$ cat config.mk
export PLATFORM = asap7
export DESIGN_NAME = imem_loader_flat
export DESIGN_NICKNAME = d
export VERILOG_FILES = /design/src/rtl/imem_loader_if.sv /design/src/rtl/imem_loader.sv /design/src/flat_wrapper.sv
export SDC_FILE = /design/constraint.sdc
export NUM_CORES = 1
export LEC_CHECK = 0
export BUFFER_PORTS_ARGS = -buffer_cell BUFx2_ASAP7_75t_R
export CAP_MARGIN = 40
export CORE_ASPECT_RATIO = 0.8
export CORE_MARGIN = 1
export CORE_UTILIZATION = 55
export CORNER = BC
export DETAILED_ROUTE_END_ITERATION = 16
export PLACE_DENSITY = 0.77
export SLEW_MARGIN = 0
export SYNTH_ARGS = -nofsm -noshare
export SYNTH_HDL_FRONTEND = slang
export SYNTH_SLANG_ARGS = --single-unit
$ cat constraint.sdc
# times in ps, capacitances in fF
create_clock -name clk -period 660 [get_ports clk]
set_input_delay 33 -clock clk [delete_from_list [all_inputs] [get_ports clk]]
set_output_delay 33 -clock clk [all_outputs]
set_load 1 [all_outputs]
$ cat src/rtl/imem_loader_if.sv
// Boot-link byte stream plus instruction-memory write port of the loader.
// master: loader side (consumes the stream, drives the memory write port).
// slave:  environment side (byte source and instruction memory).
interface imem_loader_if #(
    parameter int ADDR_W = 8
);
    logic              in_valid;
    logic              in_ready;
    logic [7:0]        in_data;
    logic              mem_we;
    logic [ADDR_W-1:0] mem_addr;
    logic [31:0]       mem_wdata;

    modport master (
        input  in_valid, in_data,
        output in_ready, mem_we, mem_addr, mem_wdata
    );

    modport slave (
        output in_valid, in_data,
        input  in_ready, mem_we, mem_addr, mem_wdata
    );
endinterface

$ cat src/rtl/imem_loader.sv
// imem_loader: receives a byte-serial program image (LEN_HI, LEN_LO, then
// N big-endian 32-bit words) and writes it into instruction memory starting
// at BASE_ADDR, holding the core until the whole image is in place.
//
// Optional feature macro: IMEM_LOADER_CHECKSUM_EN. When defined, one extra
// byte after the payload must equal the XOR of all payload bytes before the
// core is released; words are still written as they arrive.
//
// The word index and length are 16 bits wide, so ADDR_W must be <= 16.
module imem_loader #(
    parameter int ADDR_W    = 8,
    parameter int BASE_ADDR = 0
) (
    input  logic          clk,
    input  logic          rst,
    input  logic          start,
    imem_loader_if.master bus,
    output logic          core_hold,
    output logic          done,
    output logic          error
);

`ifdef IMEM_LOADER_CHECKSUM_EN
    typedef enum logic [2:0] {
        S_IDLE, S_LEN_HI, S_LEN_LO, S_DATA, S_DONE, S_ERR, S_CHK
    } state_t;
`else
    typedef enum logic [2:0] {
        S_IDLE, S_LEN_HI, S_LEN_LO, S_DATA, S_DONE, S_ERR
    } state_t;
`endif

    // Largest word count that fits between BASE_ADDR and the top of memory.
    localparam logic [16:0] MAX_LEN = 17'((32'd1 << ADDR_W) - 32'(BASE_ADDR));

    state_t            state_q, state_d;
    logic [15:0]       len_q, len_d;
    logic [15:0]       word_idx_q, word_idx_d;
    logic [1:0]        byte_cnt_q, byte_cnt_d;
    logic [23:0]       shift_q, shift_d;
    logic              in_ready_q, in_ready_d;
    logic              mem_we_q, mem_we_d;
    logic [ADDR_W-1:0] mem_addr_q, mem_addr_d;
    logic [31:0]       mem_wdata_q, mem_wdata_d;
    logic              core_hold_q, core_hold_d;
    logic              done_q, done_d;
    logic              error_q, error_d;
`ifdef IMEM_LOADER_CHECKSUM_EN
    logic [7:0]        xor_q, xor_d;
`endif

    logic        fire;
    logic [15:0] new_len;

    assign fire    = bus.in_valid && in_ready_q;
    assign new_len = {len_q[15:8], bus.in_data};

    // Next-state, datapath and registered-output computation.
    always_comb begin
        state_d     = state_q;
        len_d       = len_q;
        word_idx_d  = word_idx_q;
        byte_cnt_d  = byte_cnt_q;
        shift_d     = shift_q;
        mem_we_d    = 1'b0;
        mem_addr_d  = mem_addr_q;
        mem_wdata_d = mem_wdata_q;
`ifdef IMEM_LOADER_CHECKSUM_EN
        xor_d       = xor_q;
`endif

        case (state_q)
            S_IDLE: begin
                if (start) state_d = S_LEN_HI;
            end
            S_LEN_HI: begin
                if (fire) begin
                    len_d[15:8] = bus.in_data;
                    state_d     = S_LEN_LO;
                end
            end
            S_LEN_LO: begin
                if (fire) begin
                    len_d      = new_len;
                    word_idx_d = '0;
                    byte_cnt_d = '0;
`ifdef IMEM_LOADER_CHECKSUM_EN
                    xor_d      = '0;
`endif
                    // Zero or oversized images are rejected before any write.
                    if (new_len != 16'd0 && {1'b0, new_len} <= MAX_LEN)
                        state_d = S_DATA;
                    else
                        state_d = S_ERR;
                end
            end
            S_DATA: begin
                if (fire) begin
`ifdef IMEM_LOADER_CHECKSUM_EN
                    xor_d = xor_q ^ bus.in_data;
`endif
                    if (byte_cnt_q == 2'd3) begin
                        mem_we_d    = 1'b1;
                        mem_addr_d  = ADDR_W'(BASE_ADDR) + word_idx_q[ADDR_W-1:0];
                        mem_wdata_d = {shift_q, bus.in_data};
                        word_idx_d  = word_idx_q + 16'd1;
                        byte_cnt_d  = 2'd0;
                        if (word_idx_q == len_q - 16'd1) begin
`ifdef IMEM_LOADER_CHECKSUM_EN
                            state_d = S_CHK;
`else
                            state_d = S_DONE;
`endif
                        end
                    end else begin
                        shift_d    = {shift_q[15:0], bus.in_data};
                        byte_cnt_d = byte_cnt_q + 2'd1;
                    end
                end
            end
`ifdef IMEM_LOADER_CHECKSUM_EN
            S_CHK: begin
                if (fire) state_d = (bus.in_data == xor_q) ? S_DONE : S_ERR;
            end
`endif
            S_DONE, S_ERR: begin
                if (start) state_d = S_LEN_HI;
            end
            default: state_d = S_IDLE;
        endcase

        in_ready_d = (state_d == S_LEN_HI) || (state_d == S_LEN_LO) ||
                     (state_d == S_DATA)
`ifdef IMEM_LOADER_CHECKSUM_EN
                     || (state_d == S_CHK)
`endif
                     ;
        // done follows the state by one cycle so the final write (first
        // cycle of DONE) lands before the core is released.
        done_d      = (state_q == S_DONE) && !start;
        core_hold_d = !done_d;
        error_d     = (state_d == S_ERR);
    end

    // State and output registers with synchronous reset.
    always_ff @(posedge clk) begin
        if (rst) begin
            state_q     <= S_IDLE;
            len_q       <= '0;
            word_idx_q  <= '0;
            byte_cnt_q  <= '0;
            shift_q     <= '0;
            in_ready_q  <= 1'b0;
            mem_we_q    <= 1'b0;
            mem_addr_q  <= '0;
            mem_wdata_q <= '0;
            core_hold_q <= 1'b1;
            done_q      <= 1'b0;
            error_q     <= 1'b0;
`ifdef IMEM_LOADER_CHECKSUM_EN
            xor_q       <= '0;
`endif
        end else begin
            state_q     <= state_d;
            len_q       <= len_d;
            word_idx_q  <= word_idx_d;
            byte_cnt_q  <= byte_cnt_d;
            shift_q     <= shift_d;
            in_ready_q  <= in_ready_d;
            mem_we_q    <= mem_we_d;
            mem_addr_q  <= mem_addr_d;
            mem_wdata_q <= mem_wdata_d;
            core_hold_q <= core_hold_d;
            done_q      <= done_d;
            error_q     <= error_d;
`ifdef IMEM_LOADER_CHECKSUM_EN
            xor_q       <= xor_d;
`endif
        end
    end

    assign bus.in_ready  = in_ready_q;
    assign bus.mem_we    = mem_we_q;
    assign bus.mem_addr  = mem_addr_q;
    assign bus.mem_wdata = mem_wdata_q;
    assign core_hold     = core_hold_q;
    assign done          = done_q;
    assign error         = error_q;

endmodule

$ cat src/flat_wrapper.sv
// flat-port wrapper written by rule: the top's interface ports become plain ports
module imem_loader_flat 
#(
    parameter int ADDR_W    = 8,
    parameter int BASE_ADDR = 0
)
  (clk, rst, start, core_hold, done, error, bus_in_valid, bus_in_data, bus_in_ready, bus_mem_we, bus_mem_addr, bus_mem_wdata);
  imem_loader_if #(.ADDR_W(ADDR_W)) bus_i ();
  input  logic clk;
  input  logic rst;
  input  logic start;
  output logic core_hold;
  output logic done;
  output logic error;
  input wire logic [$bits(bus_i.in_valid)-1:0] bus_in_valid;
  input wire logic [$bits(bus_i.in_data)-1:0] bus_in_data;
  output wire logic [$bits(bus_i.in_ready)-1:0] bus_in_ready;
  output wire logic [$bits(bus_i.mem_we)-1:0] bus_mem_we;
  output wire logic [$bits(bus_i.mem_addr)-1:0] bus_mem_addr;
  output wire logic [$bits(bus_i.mem_wdata)-1:0] bus_mem_wdata;
  assign bus_i.in_valid = bus_in_valid;
  assign bus_i.in_data = bus_in_data;
  assign bus_in_ready = bus_i.in_ready;
  assign bus_mem_we = bus_i.mem_we;
  assign bus_mem_addr = bus_i.mem_addr;
  assign bus_mem_wdata = bus_i.mem_wdata;
  imem_loader #(.ADDR_W(ADDR_W), .BASE_ADDR(BASE_ADDR)) u_core (.clk(clk), .rst(rst), .start(start), .bus(bus_i), .core_hold(core_hold), .done(done), .error(error));
endmodule
==> reports/qor.csv <==
stage;metric;value;unit
run_status;status;finished clean;
logic_synthesis;Mapped Nets;555;
finish;# diodes;0;
worst_setup_path;most used cell, CP;AND3x1;
placement;Placed Instance Area;74.8;µm²
pwr;P_leak;51.8;nW
worst_setup_path;Worst R2R Path Depth;5;
clocking;TritonCTS Sinks;106;
timing;setup TNS;0;ps
logic_synthesis;Yosys reg bits;106;
floorplanning;Starting Density;56.2;%
clocking;Post-CTS Setup Inserts;0;
worst_setup_path;Worst Path Max Fanout;56;
global_routing;vias in the first global route;4200;
clocking;cts bufs inserted;9;
timing;Final Hold Slack;5.77;ps
pwr;Peak VDD IR;1780;µV
detailed_routing;Routed M2 length;536;µm
detailed_routing;vias after detailed routing;4668;
worst_setup_path;Critical Path Max Stage Delay;54;ps
detailed_routing;vias per cell;7.13;
finish;Layout area overhead;7.88;%
logic_synthesis;Synth Cell Area;71.2;µm²
clocking;Root Driver;BUFx4;
detailed_routing;Routed Antenna Nets;0;
clocking;CTS Buffer Depth;2;
floorplanning;full die area;179;µm²
logic_synthesis;distinct cell type count after synthesis;32;
global_routing;first-pass GRT wire length;1.98;mm
detailed_routing;Post-route DRC;0;
timing;Slew Limit Fails;0;
floorplanning;Chip Height;12.2;µm
floorplanning;die width;14.7;µm
timing;final setup fails;0;
clocking;Worst-path clk slew;24;ps
finish;design area;76.8;µm²
placement;Detailed Place HPWL;865;µm
timing;RSZ-0062 raised after global routing;no;
logic_synthesis;Gate Count Post-Synth;543;
placement;GPL Wtd Cong;0.564;
clocking;post-CTS sizing;0;
logic_synthesis;syn avg cell area;0.131;µm²
detailed_routing;drt initial violations;222;
timing;min cycle time layout;247;ps
timing;Final Cycle Share;37.4;%
global_routing;GRT overflow;0;
placement;placed cells;638;
worst_setup_path;kind of end point of the critical path;flop;
worst_setup_path;worst setup path end;u_core.bus.mem_wdata[12]$_SDFFE_PP0P_;
worst_setup_path;Worst setup SP type;flop;
worst_setup_path;crit path from;u_core.state_q[0]$_SDFF_PP0_;
floorplanning;Rows;37;
worst_setup_path;worst-path cell chain;INVx1, AND3x1, AND3x1, BUFx3, OA211x2;
clocking;htree depth;3;
detailed_routing;top layer in use;M5;
hold_path;Worst Hold Class;in -> reg;
worst_setup_path;CP Class;reg -> reg;
clocking;CTS tree;done;
finish;share of layout cells above drive strength 1;36.7;%
run;max-cap violations;0;
clocking;worst skew pair latency;51;ps
detailed_routing;routed wire length per instance;1.85;µm
global_routing;largest net degree at the start of global routing;60;
timing;final hold vios;0;
detailed_routing;WL M3;523;µm
pwr;P per Cell Area;5660;nW/µm²
worst_setup_path;RR Startpoint;u_core.state_q[0]$_SDFF_PP0_;
timing;Slew HR;44.7;%
logic_synthesis;Yosys warning total;1;
timing;Slew @ Worst Pin;177;ps
worst_setup_path;Worst EP arrival;288;ps
floorplanning;IO Pins;57;
finish;final net count;588;
worst_setup_path;Critical Path RT;701;ps
detailed_routing;total wire length;1.21;mm
worst_setup_path;Critical Path Slowest Stage Cell;DFFHQNx1;
placement;PortBufs;56;
finish;final core occ;60.6;%
worst_setup_path;R2R Path End;u_core.bus.mem_wdata[12]$_SDFFE_PP0P_;
detailed_routing;DR pass1 iterations;4;
floorplanning;core area;127;µm²
worst_setup_path;setup slack, reg-to-reg;413;ps
timing;clk_skew;4.35;ps
timing;maximum clock frequency;4050;MHz
finish;fin cells;655;
logic_synthesis;Seq/Total Area, Yosys;43.4;%
clocking;cts hold-fix bufs;1;
detailed_routing;WL M4;128;µm
global_routing;GR Util All Layers;8.42;%
[area by class of cell]
| cell class | count | area, µm² |
|---|---|---|
| tap | 74 | 2.16 |
| multi-input combinational | 318 | 33.8 |
| inverter | 81 | 3.56 |
| timing repair buffer | 60 | 4.42 |
| clock buffer | 14 | 1.81 |
| sequential | 106 | 30.9 |
| clock inverter | 2 | 0.175 |
| fill | 665 | 49.9 |
[state kept, by name, indices dropped and copies added (netlist names), 2 cells and up]
name                  cells
u_core.bus.mem_addr       8
u_core.bus.mem_wdata     32
u_core.byte_cnt_q         2
u_core.len_q             16
u_core.shift_q           24
u_core.state_q            3
u_core.word_idx_q        16
[worst min-delay path by stage]
stage | depth (start not counted) | endpoint | slack (ps) | start
global route | 3 | u_core.done$_SDFF_PP0_ | 5 | start
detailed placement | 2 | u_core.bus.mem_wdata[16]$_SDFFE_PP0P_ | 51 | u_core.bus.mem_wdata[16]$_SDFFE_PP0P_
CTS | 3 | u_core.done$_SDFF_PP0_ | 4 | start
global placement | 2 | u_core.state_q[0]$_SDFF_PP0_ | 51 | rst
finish | 2 | u_core.len_q[9]$_SDFFE_PP0P_ | 6 | bus_in_data[1]
floorplan | 2 | u_core.done$_SDFF_PP0_ | 44 | start
[metrics by stage]
step	total power, mW	setup slack, ps
2_1_floorplan	0.288	430
3_3_place_gp	0.293	412
3_5_place_dp	0.293	408
4_1_cts	0.435	422
5_1_grt	0.443	410
6_report	0.435	413
[where the power goes]
part           internal, mW  switching [mW]  total (mW)  leakage (nW)
combinational        0.0179          0.0177      0.0356          32.7
clock                0.0710          0.0805       0.152          1.63
sequential            0.244         0.00369       0.248          17.4
[synth_stat cells]
| master | n | area [µm²] |
|---|---|---|
| NOR3x1 | 2 | 0.321 |
| AND5x1 | 3 | 0.350 |
| AND4x2 | 2 | 0.233 |
| AOI21x1 | 6 | 0.700 |
| AND3x1 | 26 | 2.27 |
| AOI211x1 | 2 | 0.350 |
| OA21x2 | 3 | 0.306 |
| OR4x2 | 1 | 0.117 |
| AND4x1 | 9 | 0.919 |
| OR2x2 | 5 | 0.437 |
| AND5x2 | 1 | 0.292 |
| OR4x1 | 4 | 0.408 |
| OAI21x1 | 5 | 0.583 |
| NAND3x1 | 1 | 0.160 |
| INVx2 | 1 | 0.0583 |
| BUFx3 | 2 | 0.175 |
| INVx1 | 80 | 3.50 |
| XOR2x2 | 12 | 1.92 |
| BUFx6f | 2 | 0.292 |
| AO21x2 | 1 | 0.102 |
| NOR2x1 | 7 | 0.612 |
| OA222x2 | 1 | 0.175 |
| XNOR2x2 | 13 | 2.08 |
| AND2x2 | 10 | 0.875 |
| XNOR2x1 | 1 | 0.175 |
| NAND2x1 | 89 | 7.79 |
| DFFHQNx1 | 106 | 30.9 |
| OR5x1 | 4 | 0.467 |
| OA211x2 | 87 | 10.1 |
| AO21x1 | 8 | 0.700 |
| BUFx2 | 34 | 2.48 |
| OR3x1 | 15 | 1.31 |
[layer usage]
layer | GRT usage, % | vias up
M2 | 22.3 | 2519
M1 | - | 1883
M4 | 3.22 | 28
M7 | 0 | -
M6 | 0 | 0
M5 | 1.92 | 0
M3 | 14.3 | 238
[cell families (layout without fill, tap and decap cells)]
logic type | Yosys count | after routing | synth area share [%]
AOI/OAI and AO/OA | 113 | 113 | 18.3
xor gates and xnor gates | 26 | 26 | 5.88
buffers and inverters | 119 | 157 | 9.13
DFF | 106 | 106 | 43.4
and+or+nand+nor | 179 | 179 | 23.3
[critical path: cells and delay by family (launching register included)]
family                 cells  cell delay [ps]
buffers and inverters      2               64
DFF                        1               54
and+or+nand+nor            2               51
AOI/OAI and AO/OA          1               37
[cells in the final DEF (no fill, tap or decap), drive strengths merged, types with 2 or more instances in the layout]
| master | n |
|---|---|
| DFFHQN | 106 |
| NOR2 | 7 |
| OR4 | 5 |
| XOR2 | 12 |
| AOI21 | 6 |
| OAI21 | 5 |
| OA21 | 3 |
| OR3 | 15 |
| AOI211 | 2 |
| AO21 | 9 |
| INV | 83 |
| XNOR2 | 14 |
| NAND2 | 89 |
| AND5 | 4 |
| OR5 | 4 |
| OR2 | 5 |
| AND4 | 11 |
| NOR3 | 2 |
| OA211 | 87 |
| AND3 | 26 |
| AND2 | 10 |
| BUF | 74 |
Note: power is estimated with default switching activity, not from simulation.
